==> src/rtl/ex_stage_md.sv <==
// rtl/ex_stage_md.sv - execute stage with forwarding muxes, single-cycle alu and registered EX/MEM output.
// Define EX_MULDIV_EN to add the iterative MUL/DIVU/REMU engine (IDLE/BUSY/DONE) that stalls the front end.

module alu #(
   parameter int DATA_W = 16
) (
   input  logic [3:0]        op,
   input  logic [DATA_W-1:0] a,
   input  logic [DATA_W-1:0] b,
   output logic [DATA_W-1:0] result
);
   localparam int SH_W = $clog2(DATA_W);

   logic [SH_W-1:0] shamt;

   always_comb begin
      shamt  = b[SH_W-1:0];
      result = '0;
      case (op)
         4'h0: result = a + b;
         4'h1: result = a - b;
         4'h2: result = a & b;
         4'h3: result = a | b;
         4'h4: result = a ^ b;
         4'h5: result = ~(a | b);
         4'h6: result = {{(DATA_W-1){1'b0}}, $signed(a) < $signed(b)};
         4'h7: result = {{(DATA_W-1){1'b0}}, a < b};
         4'h8: result = a << shamt;
         4'h9: result = a >> shamt;
         4'hA: result = $signed(a) >>> shamt;
         4'hB: result = b;
         default: result = '0;
      endcase
   end
endmodule

module ex_stage_md #(
   parameter int                DATA_W   = 16,
   parameter int                IMM_W    = 6,
   parameter int                REG_AW   = 3,
   parameter logic [REG_AW-1:0] LINK_REG = {REG_AW{1'b1}}
) (
   input  logic              clk,
   input  logic              rst,
   input  logic              in_valid,
   output logic              in_ready,
   input  logic              flush,
   input  logic [3:0]        alu_op,
   input  logic              alu_src,
   input  logic [DATA_W-1:0] reg1_data,
   input  logic [DATA_W-1:0] reg2_data,
   input  logic [IMM_W-1:0]  immediate,
   input  logic [REG_AW-1:0] rd,
   input  logic [REG_AW-1:0] rt,
   input  logic [1:0]        reg_dst,
   input  logic [1:0]        forward_a,
   input  logic [1:0]        forward_b,
   input  logic [DATA_W-1:0] mem_forward_data,
   input  logic [DATA_W-1:0] wb_forward_data,
   output logic              out_valid,
   output logic [DATA_W-1:0] alu_result,
   output logic              zero_flag,
   output logic [REG_AW-1:0] write_reg_addr
);
   logic [DATA_W-1:0] imm_ext, op_a, fwd_b, op_b, alu_res;
   logic [REG_AW-1:0] dst_addr;
   logic              accept;

   logic              is_md, md_done;
   logic [DATA_W-1:0] md_result;
   logic [REG_AW-1:0] md_waddr;

   logic              out_valid_q, out_valid_d;
   logic [DATA_W-1:0] result_q, result_d;
   logic              zero_q, zero_d;
   logic [REG_AW-1:0] waddr_q, waddr_d;

   always_comb begin
      imm_ext = DATA_W'($signed(immediate));
      case (forward_a)
         2'b01:   op_a = mem_forward_data;
         2'b10:   op_a = wb_forward_data;
         default: op_a = reg1_data;
      endcase
      case (forward_b)
         2'b01:   fwd_b = mem_forward_data;
         2'b10:   fwd_b = wb_forward_data;
         default: fwd_b = reg2_data;
      endcase
      op_b = alu_src ? imm_ext : fwd_b;
      case (reg_dst)
         2'b00:   dst_addr = rd;
         2'b01:   dst_addr = rt;
         default: dst_addr = LINK_REG;
      endcase
   end

   alu #(.DATA_W(DATA_W)) u_alu (
      .op     (alu_op),
      .a      (op_a),
      .b      (op_b),
      .result (alu_res)
   );

   assign accept = in_valid & in_ready & ~flush;

`ifdef EX_MULDIV_EN
   localparam int CNT_W = $clog2(DATA_W + 1);

   typedef enum logic [1:0] {S_IDLE, S_BUSY, S_DONE} state_t;

   state_t            state_q, state_d;
   logic [CNT_W-1:0]  cnt_q, cnt_d;
   logic [3:0]        md_op_q, md_op_d;
   logic [DATA_W-1:0] md_a_q, md_a_d, md_b_q, md_b_d, md_acc_q, md_acc_d;
   logic [REG_AW-1:0] md_waddr_q, md_waddr_d;
   logic [DATA_W:0]   rem_sh;
   logic              md_start;

   assign is_md    = (alu_op == 4'hC) | (alu_op == 4'hD) | (alu_op == 4'hE);
   assign md_start = accept & is_md;
   assign md_waddr = md_waddr_q;

   always_ff @(posedge clk or posedge rst) begin
      if (rst) state_q <= S_IDLE;
      else     state_q <= state_d;
   end

   always_comb begin
      state_d = state_q;
      if (flush) state_d = S_IDLE;
      else begin
         case (state_q)
            S_IDLE:  if (md_start) state_d = S_BUSY;
            S_BUSY:  if (cnt_q == CNT_W'(1)) state_d = S_DONE;
            S_DONE:  state_d = S_IDLE;
            default: state_d = S_IDLE;
         endcase
      end
   end

   always_comb begin
      in_ready = (state_q == S_IDLE);
      md_done  = (state_q == S_DONE);
   end

   // md_a holds multiplicand/divisor; md_b is the shifting multiplier/quotient; md_acc is product/remainder
   always_comb begin
      cnt_d      = cnt_q;
      md_op_d    = md_op_q;
      md_a_d     = md_a_q;
      md_b_d     = md_b_q;
      md_acc_d   = md_acc_q;
      md_waddr_d = md_waddr_q;
      rem_sh     = {md_acc_q, md_b_q[DATA_W-1]};
      if (md_start) begin
         cnt_d      = CNT_W'(DATA_W);
         md_op_d    = alu_op;
         md_waddr_d = dst_addr;
         md_acc_d   = '0;
         if (alu_op == 4'hC) begin
            md_a_d = op_a;
            md_b_d = op_b;
         end else begin
            md_a_d = op_b;
            md_b_d = op_a;
         end
      end else if (state_q == S_BUSY) begin
         cnt_d = cnt_q - 1'b1;
         if (md_op_q == 4'hC) begin
            if (md_b_q[0]) md_acc_d = md_acc_q + md_a_q;
            md_a_d = md_a_q << 1;
            md_b_d = md_b_q >> 1;
         end else if (rem_sh >= {1'b0, md_a_q}) begin
            md_acc_d = DATA_W'(rem_sh - {1'b0, md_a_q});
            md_b_d   = {md_b_q[DATA_W-2:0], 1'b1};
         end else begin
            md_acc_d = rem_sh[DATA_W-1:0];
            md_b_d   = {md_b_q[DATA_W-2:0], 1'b0};
         end
      end
      md_result = (md_op_q == 4'hD) ? md_b_q : md_acc_q;
   end

   always_ff @(posedge clk or posedge rst) begin
      if (rst) begin
         cnt_q      <= '0;
         md_op_q    <= '0;
         md_a_q     <= '0;
         md_b_q     <= '0;
         md_acc_q   <= '0;
         md_waddr_q <= '0;
      end else begin
         cnt_q      <= cnt_d;
         md_op_q    <= md_op_d;
         md_a_q     <= md_a_d;
         md_b_q     <= md_b_d;
         md_acc_q   <= md_acc_d;
         md_waddr_q <= md_waddr_d;
      end
   end
`else
   assign in_ready  = 1'b1;
   assign is_md     = 1'b0;
   assign md_done   = 1'b0;
   assign md_result = '0;
   assign md_waddr  = '0;
`endif

   always_comb begin
      out_valid_d = 1'b0;
      result_d    = result_q;
      zero_d      = zero_q;
      waddr_d     = waddr_q;
      if (flush) begin
         out_valid_d = 1'b0;
      end else if (accept && !is_md) begin
         out_valid_d = 1'b1;
         result_d    = alu_res;
         zero_d      = (alu_res == '0);
         waddr_d     = dst_addr;
      end else if (md_done) begin
         out_valid_d = 1'b1;
         result_d    = md_result;
         zero_d      = (md_result == '0);
         waddr_d     = md_waddr;
      end
   end

   always_ff @(posedge clk or posedge rst) begin
      if (rst) begin
         out_valid_q <= 1'b0;
         result_q    <= '0;
         zero_q      <= 1'b0;
         waddr_q     <= '0;
      end else begin
         out_valid_q <= out_valid_d;
         result_q    <= result_d;
         zero_q      <= zero_d;
         waddr_q     <= waddr_d;
      end
   end

   assign out_valid      = out_valid_q;
   assign alu_result     = result_q;
   assign zero_flag      = zero_q;
   assign write_reg_addr = waddr_q;
endmodule

==> config.mk <==
export PLATFORM = asap7
export DESIGN_NAME = ex_stage_md
export DESIGN_NICKNAME = d
export VERILOG_FILES = /design/src/rtl/ex_stage_md.sv
export SDC_FILE = /design/constraint.sdc
export NUM_CORES = 1
export LEC_CHECK = 0
export ABC_CLOCK_PERIOD_IN_PS = 383
export BUFFER_PORTS_ARGS = -buffer_cell BUFx4_ASAP7_75t_R
export CAP_MARGIN = 20
export CORE_MARGIN = 3
export CORE_UTILIZATION = 55
export CORNER = BC
export CTS_BUF_LIST = BUFx4_ASAP7_75t_R
export CTS_CLUSTER_SIZE = 24
export DETAILED_ROUTE_END_ITERATION = 7
export PLACE_DENSITY = 0.91
export SLEW_MARGIN = 20
export SYNTH_ARGS = -nofsm -noshare
export SYNTH_HDL_FRONTEND = slang
export SYNTH_SLANG_ARGS = --single-unit
==> constraint.sdc <==
# times in ps, capacitances in fF
create_clock -name clk -period 383 [get_ports clk]
set_input_delay 38.3 -clock clk [delete_from_list [all_inputs] [get_ports clk]]
set_output_delay 38.3 -clock clk [all_outputs]
set_load 0.5 [all_outputs]
==> asap7_excerpts/config.mk <==
# Excerpt of asap7/config.mk
# The design's config.mk overrides what is set with ?=.
export DONT_USE_CELLS          = *x1p*_ASAP7* *xp*_ASAP7*
export DONT_USE_CELLS          += SDF* ICG*
export IO_PLACER_H             ?= M4
export IO_PLACER_V             ?= M5
export MIN_ROUTING_LAYER       ?= M2
export MIN_CLK_ROUTING_LAYER   ?= M4
export MAX_ROUTING_LAYER       ?= M7
==> asap7_excerpts/tech.lef <==
# Excerpt of asap7/lef/asap7_tech_1x_201209.lef
LAYER M1
  TYPE ROUTING ;
  DIRECTION VERTICAL ;
  PITCH 0.036 ;
  WIDTH 0.018 ;
END M1
LAYER M2
  TYPE ROUTING ;
  DIRECTION HORIZONTAL ;
  WIDTH 0.018 ;
  PITCH 0.045 0.036 ;
END M2
LAYER M3
  TYPE ROUTING ;
  DIRECTION VERTICAL ;
  PITCH 0.036 ;
  WIDTH 0.018 ;
END M3
LAYER M4
  TYPE ROUTING ;
  DIRECTION HORIZONTAL ;
  PITCH 0.048 ;
  WIDTH 0.024 ;
END M4
LAYER M5
  TYPE ROUTING ;
  DIRECTION VERTICAL ;
  PITCH 0.048 ;
  WIDTH 0.024 ;
END M5
LAYER M6
  TYPE ROUTING ;
  DIRECTION HORIZONTAL ;
  PITCH 0.064 ;
  WIDTH 0.032 ;
END M6
LAYER M7
  TYPE ROUTING ;
  DIRECTION VERTICAL ;
  PITCH 0.064 ;
  WIDTH 0.032 ;
  TYPE ROUTING ;
  DIRECTION VERTICAL ;
END M7
# Excerpt of asap7/lef/asap7sc7p5t_28_R_1x_220121a.lef
SITE asap7sc7p5t
  CLASS CORE ;
  SIZE 0.054 BY 0.270 ;
END asap7sc7p5t
==> asap7_excerpts/setRC.tcl <==
# Excerpt of asap7/setRC.tcl
# Resistance in kohm and capacitance in fF, per um of wire. Final timing uses extracted values instead.
set_layer_rc -layer M2 -resistance 4.62311E-02 -capacitance 1.84542E-01
set_layer_rc -layer M3 -resistance 3.63251E-02 -capacitance 1.53955E-01
set_layer_rc -layer M4 -resistance 2.03083E-02 -capacitance 1.89434E-01
set_layer_rc -layer M5 -resistance 1.93005E-02 -capacitance 1.71593E-01
set_layer_rc -layer M6 -resistance 1.18619E-02 -capacitance 1.76146E-01
set_layer_rc -layer M7 -resistance 1.25311E-02 -capacitance 1.47030E-01
set_wire_rc -signal -resistance 3.23151E-02 -capacitance 1.73323E-01
set_wire_rc -clock -resistance 5.13971E-02 -capacitance 1.44549E-01
==> asap7_excerpts/cells.lib <==
/* Parts of the Liberty data used for synthesis and timing (excerpt, values as in the source).
   Cells: for some kinds of gate, the type with the most total area after synthesis of run 1. Some
   cells of the worst setup path after layout of run 1 are included. Delay tables are given for some
   arcs of that path, cut to the rows and columns near its slews and loads. Where several tables fit
   an arc's edges, the slowest sets its delay; tables that set no delay on this path are left out.
   Units and nominal conditions, the same in each file, are given once. Other cells, attributes and
   tables are omitted. */
/* asap7/lib/NLDM/asap7sc7p5t_AO_RVT_FF_nldm_211120.lib.gz */
library (asap7sc7p5t_AO_RVT_FF_nldm_211120) {
  delay_model : table_lookup;
  capacitive_load_unit (1,ff);
  leakage_power_unit : "1pW";
  time_unit : "1ps";
  voltage_unit : "1V";
  nom_temperature : 0;
  nom_voltage : 0.77;
  operating_conditions (PVT_0P77V_0C) {
    process : 1;
    temperature : 0;
    voltage : 0.77;
  }
  lu_table_template (delay_template_7x7_x1) {
    variable_1 : input_net_transition;
    variable_2 : total_output_net_capacitance;
  }
  cell (AO21x1_ASAP7_75t_R) {
    area : 0.08748;
    leakage_power () {
      value : 82.0151;
    }
    pin (Y) {
      direction : output;
      function : "(A1 * A2) + (B)";
      max_capacitance : 46.08;
    }
    pin (A1) {
      direction : input;
      capacitance : 0.620008;
    }
    pin (A2) {
      direction : input;
      capacitance : 0.634173;
    }
    pin (B) {
      direction : input;
      capacitance : 0.634463;
    }
  }
  cell (AO31x2_ASAP7_75t_R) {
    area : 0.23328;
    pin (Y) {
      direction : output;
      function : "(A1 * A2 * A3) + (B)";
      max_capacitance : 92.16;
      timing () {
        related_pin : "A3";
        timing_sense : positive_unate;
        timing_type : combinational;
        cell_rise (delay_template_7x7_x1) {
          index_1 ("5, 10, 20");
          index_2 ("1.44, 2.88");
          values ( \
            "15.8934, 18.4485", \
            "16.613, 19.1624", \
            "17.8137, 20.3745" \
          );
        }
      }
    }
    pin (A1) {
      direction : input;
      capacitance : 1.23661;
    }
    pin (A2) {
      direction : input;
      capacitance : 1.15767;
    }
    pin (A3) {
      direction : input;
      capacitance : 1.1476;
    }
    pin (B) {
      direction : input;
      capacitance : 0.995971;
    }
  }
}
/* asap7/lib/NLDM/asap7sc7p5t_INVBUF_RVT_FF_nldm_220122.lib.gz */
library (asap7sc7p5t_INVBUF_RVT_FF_nldm_211120) {
  lu_table_template (delay_template_7x7_x1) {
    variable_1 : input_net_transition;
    variable_2 : total_output_net_capacitance;
  }
  cell (BUFx4_ASAP7_75t_R) {
    area : 0.10206;
    pin (Y) {
      direction : output;
      function : "A";
      max_capacitance : 184.32;
      timing () {
        related_pin : "A";
        timing_sense : positive_unate;
        timing_type : combinational;
        cell_rise (delay_template_7x7_x1) {
          index_1 ("5, 10, 20");
          index_2 ("5.76, 11.52, 23.04");
          values ( \
            "20.6091, 25.1072, 33.219", \
            "22.2241, 26.7628, 34.855", \
            "25.2545, 29.7397, 37.8495" \
          );
        }
      }
    }
    pin (A) {
      direction : input;
      capacitance : 0.581966;
    }
  }
  cell (INVx1_ASAP7_75t_R) {
    area : 0.04374;
    pin (Y) {
      direction : output;
      function : "!A";
      max_capacitance : 46.08;
      timing () {
        related_pin : "A";
        timing_sense : negative_unate;
        timing_type : combinational;
        cell_rise (delay_template_7x7_x1) {
          index_1 ("5, 10, 20, 40");
          index_2 ("5.76, 11.52");
          values ( \
            "18.4988, 33.611", \
            "20.1878, 35.2695", \
            "23.6779, 38.7117", \
            "30.6086, 45.8807" \
          );
        }
      }
    }
    pin (A) {
      direction : input;
      capacitance : 0.683716;
    }
  }
}
/* asap7/lib/NLDM/asap7sc7p5t_OA_RVT_FF_nldm_211120.lib.gz */
library (asap7sc7p5t_OA_RVT_FF_nldm_211120) {
  lu_table_template (delay_template_7x7_x1) {
    variable_1 : input_net_transition;
    variable_2 : total_output_net_capacitance;
  }
  cell (OA211x2_ASAP7_75t_R) {
    area : 0.11664;
    leakage_power () {
      value : 109.87;
    }
    pin (Y) {
      direction : output;
      function : "(A1 * B * C) + (A2 * B * C)";
      max_capacitance : 92.16;
      timing () {
        related_pin : "A2";
        timing_sense : positive_unate;
        timing_type : combinational;
        cell_rise (delay_template_7x7_x1) {
          index_1 ("5, 10");
          index_2 ("1.44, 2.88");
          values ( \
            "18.9111, 21.8162", \
            "20.1129, 22.9737" \
          );
        }
      }
    }
    pin (A1) {
      direction : input;
      capacitance : 0.541166;
    }
    pin (A2) {
      direction : input;
      capacitance : 0.570419;
    }
    pin (B) {
      direction : input;
      capacitance : 0.437017;
    }
    pin (C) {
      direction : input;
      capacitance : 0.447261;
    }
  }
}
/* asap7/lib/NLDM/asap7sc7p5t_SIMPLE_RVT_FF_nldm_211120.lib.gz */
library (asap7sc7p5t_SIMPLE_RVT_FF_nldm_250407) {
  lu_table_template (delay_template_7x7) {
    variable_1 : input_net_transition;
    variable_2 : total_output_net_capacitance;
  }
  cell (AND2x2_ASAP7_75t_R) {
    area : 0.08748;
    cell_leakage_power : 91.3895;
    leakage_power () {
      value : 91.3895;
    }
    pin (Y) {
      direction : output;
      function : "(A * B)";
      max_capacitance : 92.16;
    }
    pin (A) {
      direction : input;
      capacitance : 0.565527;
    }
    pin (B) {
      direction : input;
      capacitance : 0.577011;
    }
  }
  cell (AND5x1_ASAP7_75t_R) {
    area : 0.11664;
    pin (Y) {
      direction : output;
      function : "(A * B * C * D * E)";
      max_capacitance : 368.64;
      timing () {
        related_pin : "E";
        timing_sense : positive_unate;
        timing_type : combinational;
        cell_rise (delay_template_7x7) {
          index_1 ("5, 10");
          index_2 ("5.76, 11.52, 23.04");
          values ( \
            "43.2578, 59.1709, 89.6439", \
            "43.8972, 59.8088, 90.289" \
          );
        }
      }
    }
    pin (A) {
      direction : input;
      capacitance : 0.565781;
    }
    pin (B) {
      direction : input;
      capacitance : 0.521039;
    }
    pin (C) {
      direction : input;
      capacitance : 0.519626;
    }
    pin (D) {
      direction : input;
      capacitance : 0.519304;
    }
    pin (E) {
      direction : input;
      capacitance : 0.560405;
    }
  }
  cell (FAx1_ASAP7_75t_R) {
    area : 0.20412;
    pin (CON) {
      direction : output;
      function : "(!A * !B) + (!A * !CI) + (!B * !CI)";
      max_capacitance : 46.08;
      timing () {
        related_pin : "A";
        timing_sense : negative_unate;
        timing_type : combinational;
        when : "(!B * CI)";
        cell_fall (delay_template_7x7) {
          index_1 ("40, 80, 160");
          index_2 ("1.44, 2.88");
          values ( \
            "20.5431, 27.0434", \
            "25.0048, 32.6845", \
            "30.6385, 40.4044" \
          );
        }
      }
    }
    pin (SN) {
      direction : output;
      function : "(A * B * !CI) + (A * !B * CI) + (!A * B * CI) + (!A * !B * !CI)";
      max_capacitance : 46.08;
    }
    pin (A) {
      direction : input;
      capacitance : 2.04328;
    }
    pin (B) {
      direction : input;
      capacitance : 2.24198;
    }
    pin (CI) {
      direction : input;
      capacitance : 1.65129;
    }
  }
  cell (NAND2x1_ASAP7_75t_R) {
    area : 0.08748;
    cell_leakage_power : 73.0228;
    leakage_power () {
      value : 73.0228;
    }
    pin (Y) {
      direction : output;
      function : "(!A) + (!B)";
      max_capacitance : 46.08;
      timing () {
        related_pin : "B";
        timing_sense : negative_unate;
        timing_type : combinational;
        cell_fall (delay_template_7x7) {
          index_1 ("20, 40");
          index_2 ("0.72, 1.44, 2.88");
          values ( \
            "7.52647, 9.95867, 13.8238", \
            "9.01385, 12.2779, 17.3905" \
          );
        }
      }
    }
    pin (A) {
      direction : input;
      capacitance : 1.07898;
    }
    pin (B) {
      direction : input;
      capacitance : 1.08055;
    }
  }
}
/* asap7/lib/NLDM/asap7sc7p5t_SEQ_RVT_FF_nldm_220123.lib */
library (asap7sc7p5t_SEQ_RVT_FF_nldm_220123) {
  cell (DFFASRHQNx1_ASAP7_75t_R) {
    area : 0.37908;
    leakage_power () {
      value : 190.671;
    }
    pin (QN) {
      direction : output;
      function : "IQN";
      max_capacitance : 46.08;
    }
    pin (CLK) {
      direction : input;
      capacitance : 0.503152;
    }
    pin (D) {
      direction : input;
      capacitance : 0.623429;
    }
    pin (RESETN) {
      direction : input;
      capacitance : 0.802909;
    }
    pin (SETN) {
      direction : input;
      capacitance : 1.16446;
    }
    ff (IQN,IQNN) {
      clear : "!SETN";
      clocked_on : "CLK";
      next_state : "!D";
      preset : "!RESETN";
    }
  }
}
The excerpt's cells in the synthesized netlist of run 1
instances and area
  cell              number  area of all instances (um^2)
  NAND2x1           119     10.410
  AO21x1            116     10.148
  DFFASRHQNx1       21      7.961
  OA211x2           63      7.348
  AND2x2            76      6.648
  INVx1             79      3.455
  AO31x2            3       0.700
  AND5x1            5       0.583
  FAx1              2       0.408
  other types (37)  539     62.213
  total             1,023   109.875

Slew, load and delay along the final worst setup path of run 1
Loads are pin plus wire capacitance. Wire resistance can move a delay away from a plain table lookup.

launch
  path kind = input port to flip-flop
  arrival at the input port = 38.3 ps

arcs
  cell     arc     transitions  wire delay to the input (ps)  slew at the input (ps)  load (fF)  cell delay (ps)  arrival at the output (ps)
  BUFx4    A->Y    rise->rise   0.1                           0.3                     16.79      26.4             64.8
  NAND2x1  B->Y    rise->fall   1.0                           32.2                    0.58       7.8              73.6
  OA211x2  C->Y    fall->fall   0.1                           10.3                    0.62       27.1             100.8
  AO221x1  C->Y    fall->fall   0.0                           9.1                     2.29       26.9             127.7
  INVx1    A->Y    fall->rise   0.2                           16.9                    8.62       29.1             157.0
  FAx1     A->CON  rise->fall   1.9                           56.6                    1.96       24.9             183.8
  AO21x1   B->Y    fall->fall   0.3                           34.0                    1.41       22.6             206.6
  AOI22x1  B1->Y   fall->rise   0.1                           11.3                    2.85       16.3             223.0
  XNOR2x2  A->Y    rise->rise   0.3                           26.3                    0.71       23.7             247.0
  OA211x2  A2->Y   rise->rise   0.0                           6.9                     0.53       17.6             264.6
  OA211x2  C->Y    rise->rise   0.0                           8.3                     1.62       21.0             285.7
  OA211x2  B->Y    rise->rise   0.2                           11.6                    0.65       19.7             305.6
  AND5x1   E->Y    rise->rise   0.0                           7.8                     0.94       30.3             335.9
  AND5x1   A->Y    rise->rise   0.1                           13.3                    1.24       28.1             364.2
  AO31x2   A3->Y   rise->rise   0.1                           14.9                    0.66       15.8             380.1

at the end point
  arrival time = 380.1 ps
  data required time = 409.1 ps
  slack = 28.9 ps

==> impl_metrics.yaml, run 1 <==
place:
  place_inst: 1321
  dp_hpwl_um: 2980
  gp_congestion: 0.653
  port_buffers: 111
  place_ws_ps: -8.74
pwr:
  p_per_area_nw_per_um2: 7230
  total_leakage_power_nw: 88.2
  vdd_drop_max_mv: 2.92
timing:
  rsz0062_at_grt: "no"
  tns_ps: 0
  fin_skew_ps: 0
  hold_violations: 0
  drv_slew: 0
  fin_crit_ps: 354
  fin_crit_sh_pct: 92.4
  setup_ws_ps: 28.9
  hold_slack_ps: 26.6
  setup_viol: 0
  slew_headroom_pct: 62.5
  timing.fmax_ghz: 2.82
  tightest_slew_ps: 120
logic_synthesis:
  synth_xor_area_share_pct: 6.71
  yosysSeqAreaShare_pct: 7.25
  yosys.area.top_type: "NAND2x1"
  netlist_area_sq_um: 110
  syn_inst: 1023
  ys.flop_type: "DFFASRHQNx1"
  synth_fa_ha_area_share_pct: 1.57
  synth_top_cell_area_share_pct: 9.47
  avgSynthCellArea_sq_um: 0.107
  synth_simple_gate_area_share_pct: 33.2
  synth_area_leaders: "NAND2x1 (9.5%), AO21x1 (9.2%), DFFASRHQNx1 (7.2%)"
  synth_cell_types: 46
  synth_comb_area_leader: "compound AO/OA/AOI/OAI gates"
  ys_warn_count: 1
  synth_compound_area_share_pct: 42.6
  synth_async_sr_flop_share_pct: 100
  ys_seq_elements: 21
cts:
  cts_made_buffers: 3
  post_cts_resized: 0
  cts_max_path_buffers: 2
  cts_sinks: 21
  clock_latency_ps: 38
  cts_max_level: 1
  cts.hold.buffers_added: 0
  cts_setup_buffers: 0
  root_buffer: "BUFx4"
  clkTransAtPathRegs_ps: 16
  cts_tree: "built"
drt:
  drt-m2-wl_um: 1020
  drt_pass1_iterations: 4
  wl_per_cell_um: 2.58
  maxUsedRoutingLayer: "M6"
  drc: 0
  viasPerCell: 8.46
  vias: 11200
  postRouteWirelength_um: 3430
  drtIter0Drc: 446
  wl_m4_um: 706
  wl_m3_um: 1540
  ant_nets: 0
worst_setup_path:
  r2r-end: "zero_flag"
  setup.worst_path.start: "forward_b[0]"
  r2r_start: "zero_flag"
  reg2regPathDepth: 3
  crit_type: "in2reg"
  arrival_ps: 380
  rrSetupSlack_ps: 290
  critPathLaunchType: "input port"
  cp-end-kind: "flip-flop"
  path_max_fanout: 18
  critPathRequiredTime_ps: 409
run:
  drv_cap: 0
cells_and_area:
  drive_gt1_share_pct: 45.5
  final_util_pct: 68.4
  syn2layout_area_growth_pct: 20.8
  fillers: 904
  layoutNonFillerInstCount: 1325
  fin_nets: 1317
  diodes: 0
hold_path:
  min_to: "write_reg_addr[0]"
  worst_hold_path_type: "in2reg"
  hp-start: "reg_dst[1]"
  whs_path_depth: 3
die:
  die_x_um: 20.1
  die_area_sq_um: 405
  rows: 51
  io_pins: 113
  start_util_pct: 56.6
  die_height_um: 20.1
  core_sq_um: 194
global_routing:
  grt_pass1_vias: 9748
  grt_pass1_wl_um: 5160
  grt_max_degree: 30
  overflow: 0
  track_usage_pct: 9.59
run_status:
  outcome: "finished clean"
-- through the flow --
stage / power [mW] / area [sq um]
3_5_place_dp: 0.904 / 132
5_1_grt: 0.986 / 133
6_report: 0.960 / 133
3_3_place_gp: 0.892 / 132
4_1_cts: 0.952 / 133
2_1_floorplan: 0.696 / 111
-- cell usage after synthesis, types with 21 or more instances --
master,instances
AO221x1,28
BUFx2,56
AND3x1,54
AO21x1,116
XNOR2x2,40
DFFASRHQNx1,21
OA211x2,63
NAND2x1,119
AOI21x1,28
AND2x2,76
NOR2x1,47
INVx1,79
OR2x2,30
OR3x1,35
OA21x2,42
-- sequential cells by signal, indices dropped and copies added (netlist names) --
signal,flops
write_reg_addr,3
alu_result,16
out_valid,1
zero_flag,1
-- power breakdown --
part	internal, mW	switching [mW]
clock	0.0250	0.0233
sequential	0.0901	0.00558
combinational	0.429	0.387
-- per-layer routing --
metal | GRT usage (%) | up-vias
M2 | 20.6 | 5722
M1 | - | 4104
M4 | 5.11 | 153
M3 | 18.7 | 1220
M5 | 2.18 | 4
M7 | 0 | -
M6 | 0 | 0
-- kinds of logic after synthesis --
| family | Yosys count |
|---|---|
| simple gates | 403 |
| compound gates | 386 |
| buf+inv | 154 |
| xor+xnor | 46 |
| flops | 21 |
| fa+ha+maj | 12 |
| other cells | 1 |
-- placed cells by master, fill, tap and decap left out, drive strengths merged --
| cell | n |
|---|---|
| AND2 | 77 |
| OA22 | 1 |
| OR4 | 15 |
| AO221 | 28 |
| NOR2 | 48 |
| OR3 | 35 |
| AND4 | 12 |
| OA31 | 5 |
| OAI22 | 1 |
| BUF | 251 |
| TIEHI | 22 |
| NAND3 | 2 |
| AOI22 | 19 |
| NAND2 | 119 |
| AO32 | 13 |
| AOI21 | 28 |
| OAI21 | 17 |
| OA222 | 2 |
| OA211 | 63 |
| DFFASRHQN | 21 |
| OA21 | 42 |
| OR2 | 30 |
| AOI221 | 13 |
| AO31 | 3 |
| AO21 | 116 |
| OA33 | 3 |
| AO222 | 3 |
| AO33 | 1 |
| MAJ | 10 |
| AO211 | 13 |
| FA | 2 |
| AND3 | 54 |
| XNOR2 | 40 |
| AOI211 | 6 |
| INV | 82 |
| AND5 | 5 |
| NOR3 | 6 |
| XOR2 | 6 |
| AO22 | 9 |
-- worst max-delay path, stage by stage --
cell	delay (ps)
BUFx4	26
NAND2x1	8
OA211x2	27
AO221x1	27
INVx1	29
FAx1	25
AO21x1	23
AOI22x1	16
XNOR2x2	24
OA211x2	18
OA211x2	21
OA211x2	20
AND5x1	30
AND5x1	28
AO31x2	16
-- worst max path at each step --
stage,to,slack (ps)
3_3_place_gp,zero_flag,-2
4_1_cts,zero_flag,32
5_1_grt,zero_flag,22
6_report,zero_flag,29
3_5_place_dp,zero_flag,-9
2_1_floorplan,zero_flag,-5
-- area by class of cell --
cell class | count | area (sq um) | share of cell area, %
clock buffer | 4 | 0.408 | 0.308
inverter | 82 | 3.66 | 2.76
multi-input combinational | 847 | 92.6 | 69.7
sequential | 21 | 7.96 | 6.00
tap | 102 | 2.97 | 2.24
tie | 22 | 0.962 | 0.725
timing repair buffer | 247 | 24.2 | 18.2
No activity file was read; power rests on OpenSTA's default activity.
==> run 2, diff against run 1 <==
--- a/config.mk
+++ b/config.mk
@@ -5,16 +5,16 @@
 export SDC_FILE = /design/constraint.sdc
 export NUM_CORES = 1
 export LEC_CHECK = 0
-export ABC_CLOCK_PERIOD_IN_PS = 383
+export ABC_CLOCK_PERIOD_IN_PS = 425
 export BUFFER_PORTS_ARGS = -buffer_cell BUFx4_ASAP7_75t_R
 export CAP_MARGIN = 20
 export CORE_MARGIN = 3
-export CORE_UTILIZATION = 55
+export CORE_UTILIZATION = 65
 export CORNER = BC
 export CTS_BUF_LIST = BUFx4_ASAP7_75t_R
 export CTS_CLUSTER_SIZE = 24
 export DETAILED_ROUTE_END_ITERATION = 7
-export PLACE_DENSITY = 0.91
+export PLACE_DENSITY = 0.95
 export SLEW_MARGIN = 20
 export SYNTH_ARGS = -nofsm -noshare
 export SYNTH_HDL_FRONTEND = slang
==> constraint.sdc (replaced) <==
# times in ps, capacitances in fF
create_clock -name clk -period 425 [get_ports clk]
set_input_delay 42.5 -clock clk [delete_from_list [all_inputs] [get_ports clk]]
set_output_delay 42.5 -clock clk [all_outputs]
set_load 0.5 [all_outputs]
==> run 2 against run 1 <==
Compared with the run above: critical path depth decreased by 1; first-iteration DRC count up 9.6%; core utilization increased by 6.5 points; setup slack better by 13 ps; clock skew unchanged; sequential power shrank 9.7%; clock power fell by 11%; wire length decreased by 3.8%; die area decreased by 11%; flip-flop and latch count stayed put; critical path type unchanged; highest routed layer is now M7.
==> impl_metrics.yaml, run 2 (synthesis results as in run 1) <==
run_status:
  outcome: "finished clean"
die:
  core_sq_um: 164
  start_util_pct: 66.8
  die_x_um: 19.0
  rows: 47
  io_pins: 113
  die_area_sq_um: 361
  die_height_um: 19.0
worst_setup_path:
  cpMostUsedCell: "AND5x1"
  crit_chain: "BUFx4 -> NOR2x2 -> OA211x2 -> AOI221x1 -> BUFx6f -> OR2x2 -> AND3x1 -> OA33x2 -> AO32x1 -> AND5x1 -> OA211x2 -> AND5x1 -> AND5x1 -> AO31x2"
  cp-end-kind: "flip-flop"
  critPathRequiredTime_ps: 450
  worstSetupEndpoint: "zero_flag"
  crit_buf_inv: 2
  slowest_delay_ps: 32
  r2r_start: "zero_flag"
  rrSetupSlack_ps: 331
  crit_type: "in2reg"
  r2r-end: "zero_flag"
  setup.worst_path.start: "alu_src"
  crit_family: "simple AND/OR/NAND/NOR gates"
  arrival_ps: 408
  reg2regPathDepth: 3
  cp.depth: 14
  path_max_fanout: 39
  critPathLaunchType: "input port"
  slowest_stage: "AND5x1"
cts:
  cts.hold.buffers_added: 0
  cts_sinks: 21
  post_cts_resized: 0
  cts_max_level: 1
  root_buffer: "BUFx4"
  cts_tree: "built"
  cts_made_buffers: 3
  cts_max_path_buffers: 2
  clock_latency_ps: 39
  cts_setup_buffers: 0
  clkTransAtPathRegs_ps: 16
global_routing:
  grt_util_m4_pct: 5.78
  grt_pass1_vias: 9315
  grt.busiest_layer: "M2"
  grt_pass1_wl_um: 4930
  track_usage_pct: 10.3
  grt_max_degree: 40
  grtUsagem2_pct: 21.4
  overflow: 0
  grt_util_m3_pct: 19.9
timing:
  rsz0062_at_grt: "no"
  fin_skew_ps: 0
  hold_violations: 0
  fin_crit_ps: 383
  slew_headroom_pct: 62.5
  drv_slew: 0
  timing.fmax_ghz: 2.61
  hold_slack_ps: 31.0
  tns_ps: 0
  setup_viol: 0
  tightest_slew_ps: 120
  fin_crit_sh_pct: 90.1
drt:
  drt_pass1_iterations: 4
  wl_m3_um: 1480
  drtIter0Drc: 489
  wl_m4_um: 711
  ant_nets: 0
  postRouteWirelength_um: 3300
  drc: 0
  drt-m2-wl_um: 946
  wl_per_cell_um: 2.70
  vias: 10800
  viasPerCell: 8.83
place:
  dp_hpwl_um: 2790
  placed_cell_area_sq_um: 123
  place_inst: 1215
  gp_congestion: 0.687
  port_buffers: 111
cells_and_area:
  final_common_cell: "NAND2x1"
  fin_nets: 1219
  diodes: 0
  syn2layout_area_growth_pct: 12.1
  fillers: 786
  layout_common_cells: "NAND2x1 (119), AO21x1 (116), BUFx4 (115)"
  final_area_sq_um: 123
  drive_gt1_share_pct: 40.5
  layoutNonFillerInstCount: 1219
  largest_reg_flops: 16
pwr:
  p_sw_share_pct: 45.3
  power_frac_seq_pct: 10.9
  clock_power_share_pct: 5.4
  p_int_mw: 0.434
  p_comb_share_pct: 83.7
  vdd_drop_max_mv: 1.67
  p_sw_mw: 0.360
  p_per_area_nw_per_um2: 6440
  total_leakage_power_nw: 79.9
run:
  drv_cap: 0
hold_path:
  worst_hold_path_type: "in2reg"
==> run 2: cell types whose count changed in the layout (fill, tap and decap cells not counted) <==
cell | before | now
NAND2x1 | 117 | 119
BUFx3 | 119 | 32
INVx1 | 78 | 79
BUFx6f | 17 | 6
NAND2x2 | 2 | 0
INVx2 | 3 | 2
==> run 2: area by class of cell <==
| class | count | area [sq um] | share of cell area [%] |
|---|---|---|---|
| tap | 94 | 2.74 | 2.23 |
| multi-input combinational | 847 | 92.5 | 75.1 |
| sequential | 21 | 7.96 | 6.46 |
| clock buffer | 4 | 0.408 | 0.331 |
| timing repair buffer | 149 | 15.0 | 12.2 |
| tie | 22 | 0.962 | 0.781 |
| inverter | 82 | 3.65 | 2.96 |
==> run 2: stage by stage <==
step	total power, mW	utilization (%)	setup slack, ps
final	0.793	74.9	42.1
after global placement	0.733	74.6	14.9
after detailed placement	0.742	74.6	10.3
after floorplan	0.624	-	3.62
after global routing	0.814	74.9	38.7
after CTS	0.784	74.9	49.2
==> run 2: worst min-delay path by stage <==
stage | cells after the start | endpoint | startpoint
after floorplan | 1 | write_reg_addr[2] | write_reg_addr[2]
after global placement | 1 | write_reg_addr[1] | write_reg_addr[1]
after detailed placement | 1 | write_reg_addr[1] | write_reg_addr[1]
after CTS | 3 | write_reg_addr[1] | reg_dst[1]
after global routing | 3 | write_reg_addr[1] | reg_dst[1]
final | 3 | write_reg_addr[1] | reg_dst[1]
==> run 2: worst register-to-register path, stage delays in order (launching register included) <==
cell         delay, ps
DFFASRHQNx1         40
INVx1                9
AND2x2              16
AO31x2              18
==> run 2: power groups by stage <==
| stage | clock, mW | sequential [mW] | combinational, mW |
|---|---|---|---|
| 3_3_place_gp | 0 | 0.0878 | 0.646 |
| 2_1_floorplan | 0 | 0.0875 | 0.536 |
| 6_report | 0.0431 | 0.0864 | 0.664 |
| 5_1_grt | 0.0455 | 0.0871 | 0.681 |
| 3_5_place_dp | 0 | 0.0882 | 0.654 |
| 4_1_cts | 0.0430 | 0.0866 | 0.655 |
==> run 2: routing by layer <==
layer	up-vias	share of wire (%)
M1	3908	-
M2	5483	29
M3	1243	45
M4	126	22
M5	4	4.5
M6	2	0.091
M7	-	0.15
==> run 3, diff against run 2 <==
--- a/config.mk
+++ b/config.mk
@@ -5,6 +5,7 @@
 export SDC_FILE = /design/constraint.sdc
 export NUM_CORES = 1
 export LEC_CHECK = 0
+export ABC_AREA = 1
 export ABC_CLOCK_PERIOD_IN_PS = 425
 export BUFFER_PORTS_ARGS = -buffer_cell BUFx4_ASAP7_75t_R
 export CAP_MARGIN = 20
==> run 3 against run 2 <==
Compared with the run above: global-route usage is 0.10 points lower; worst hold slack worse by 4.4 ps; via count is 4.2% higher; largest cell class unchanged.
==> impl_metrics.yaml, run 3 <==
run_status:
  outcome: "finished clean"
timing:
  tns_ps: 0
  slew_headroom_pct: 59.6
  hold_violations: 0
  tightest_slew_ps: 129
  fin_crit_ps: 363
  timing.fmax_ghz: 2.76
  drv_slew: 0
  rsz0062_at_grt: "no"
  fin_skew_ps: 0
  setup_viol: 0
  fin_crit_sh_pct: 85.4
global_routing:
  grt_max_degree: 30
  track_usage_pct: 10.2
  grt_pass1_wl_um: 5370
  grt_pass1_vias: 10200
  overflow: 0
die:
  start_util_pct: 67.6
  rows: 50
  die_area_sq_um: 400
  die_x_um: 20.0
  io_pins: 113
  die_height_um: 20.0
  core_sq_um: 188
logic_synthesis:
  ys_warn_count: 1
  avgSynthCellArea_sq_um: 0.102
  synth_cell_types: 42
  yosysSeqAreaShare_pct: 6.26
  synth_area_leaders: "NOR2x1 (14%), NAND2x1 (14%), OAI21x1 (12%)"
  ys.flop_type: "DFFASRHQNx1"
  yosys-top-cells-count: "NOR2x1 (204), NAND2x1 (200), INVx1 (173), OAI21x1 (130), AOI21x1 (129)"
  ys_seq_elements: 21
  yosys.area.top_type: "NOR2x1"
  syn_inst: 1252
  netlist_area_sq_um: 127
  synth.most_common_cell: "NOR2x1"
  synth_top_cell_area_share_pct: 14.0
  synth_async_sr_flop_share_pct: 100
cells_and_area:
  final_area_sq_um: 141
  diodes: 0
  drive_gt1_share_pct: 21.1
  final_common_cell: "NOR2x1"
  syn2layout_area_growth_pct: 10.6
  largest_reg_flops: 16
  fillers: 842
  fin_nets: 1464
  layout_common_cells: "NOR2x1 (204), NAND2x1 (200), INVx1 (173)"
  final_util_pct: 74.8
  layoutNonFillerInstCount: 1470
worst_setup_path:
  crit_buf_inv: 3
  critPathLaunchType: "input port"
  slowest_delay_ps: 41
  slowest_stage: "BUFx3"
  arrival_ps: 388
  crit_family: "simple AND/OR/NAND/NOR gates"
  critPathRequiredTime_ps: 451
  crit_chain: "BUFx4 -> INVx4 -> NOR2x2 -> AOI21x1 -> NAND2x1 -> OAI21x1 -> BUFx3 -> NOR2x1 -> OAI21x1 -> AOI21x1 -> NAND2x1 -> NAND2x2 -> NAND3x1 -> NAND2x1 -> AND2x2 -> OAI21x1 -> NOR2x1 -> NOR2x1 -> AO21x2"
  crit_type: "in2reg"
  path_max_fanout: 28
  cp-end-kind: "flip-flop"
place:
  port_buffers: 111
  gp_congestion: 0.634
  dp_hpwl_um: 3130
  placed_cell_area_sq_um: 140
  place_inst: 1466
pwr:
  total_leakage_power_nw: 86.6
  vdd_drop_max_mv: 2.35
  p_per_area_nw_per_um2: 6080
  power.total_mw: 0.856
drt:
  drt_pass1_iterations: 4
  postRouteWirelength_um: 3530
  drc: 0
  viasPerCell: 7.63
  wl_per_cell_um: 2.40
  drtIter0Drc: 174
  vias: 11200
  ant_nets: 0
cts:
  cts_max_path_buffers: 2
  cts_made_buffers: 3
  cts_tree: "built"
  cts.hold.buffers_added: 0
  cts_setup_buffers: 0
  clock_latency_ps: 38
  root_buffer: "BUFx4"
  clkTransAtPathRegs_ps: 16
  cts_max_level: 1
  post_cts_resized: 0
  cts_sinks: 21
hold_path:
  worst_hold_path_type: "in2reg"
run:
  drv_cap: 0
-- run 3: cell type report --
class / count / area (sq um) / share of cell area (%)
clock buffer: 4 / 0.408 / 0.290
inverter: 195 / 9.01 / 6.40
multi-input combinational: 994 / 106 / 75.3
sequential: 21 / 7.96 / 5.66
tap: 100 / 2.92 / 2.07
tie: 22 / 0.962 / 0.684
timing repair buffer: 134 / 13.5 / 9.56
-- run 3: path summary, 6_finish.rpt --
kind	start	to	slack, ps	cells after the start
setup / recovery	forward_b[0]	alu_result[15]	62	19
hold / removal	in_valid	zero_flag	27	3
setup reg to reg	zero_flag	zero_flag	340	2
hold reg to reg	write_reg_addr[0]	write_reg_addr[0]	40	1
max in group asynchronous	rst	alu_result[0]	367	2
min in group asynchronous	rst	alu_result[1]	36	2
-- run 3: cells by family (layout without fill, tap and decap cells) --
logic type	after synthesis	after routing	share of synthesized area (%)
other	1	22	0.0344
adder cells (fa/ha/maj)	5	5	0.630
flip-flops	21	21	6.26
XOR/XNOR	10	10	1.27
AO/OA/AOI/OAI	397	397	35.7
buffers and inverters	236	333	10.4
AND/OR/NAND/NOR	582	582	45.7
-- run 3: worst min-delay path, cell delays in order --
cell	delay (ps)
BUFx4	15
AO21x1	14
OAI21x1	6
-- run 3: report_power, final --
group | switching, mW | internal, mW | leakage [nW]
registers | 0.00783 | 0.0763 | 2.34
clock network | 0.0216 | 0.0225 | 0.304
logic | 0.472 | 0.256 | 83.9
-- run 3: through the flow --
stage                     hold WS, ps  setup WS (ps)
after floorplan                  37.9           40.7
after global placement           38.8           36.3
after detailed placement         39.3           28.5
after CTS                        26.2           69.2
after global routing             27.2           55.0
final                            26.6           62.1
-- run 3: per-layer routing --
layer,share of wire [%],wire (um),vias to the layer above,GRT usage (%)
M5,2.8,100,0,1.86
M6,0,0,0,0
M3,48,1710,974,21.0
M7,0,0,-,0
M4,19,680,91,6.08
M1,-,-,4266,-
M2,29,1040,5885,20.3
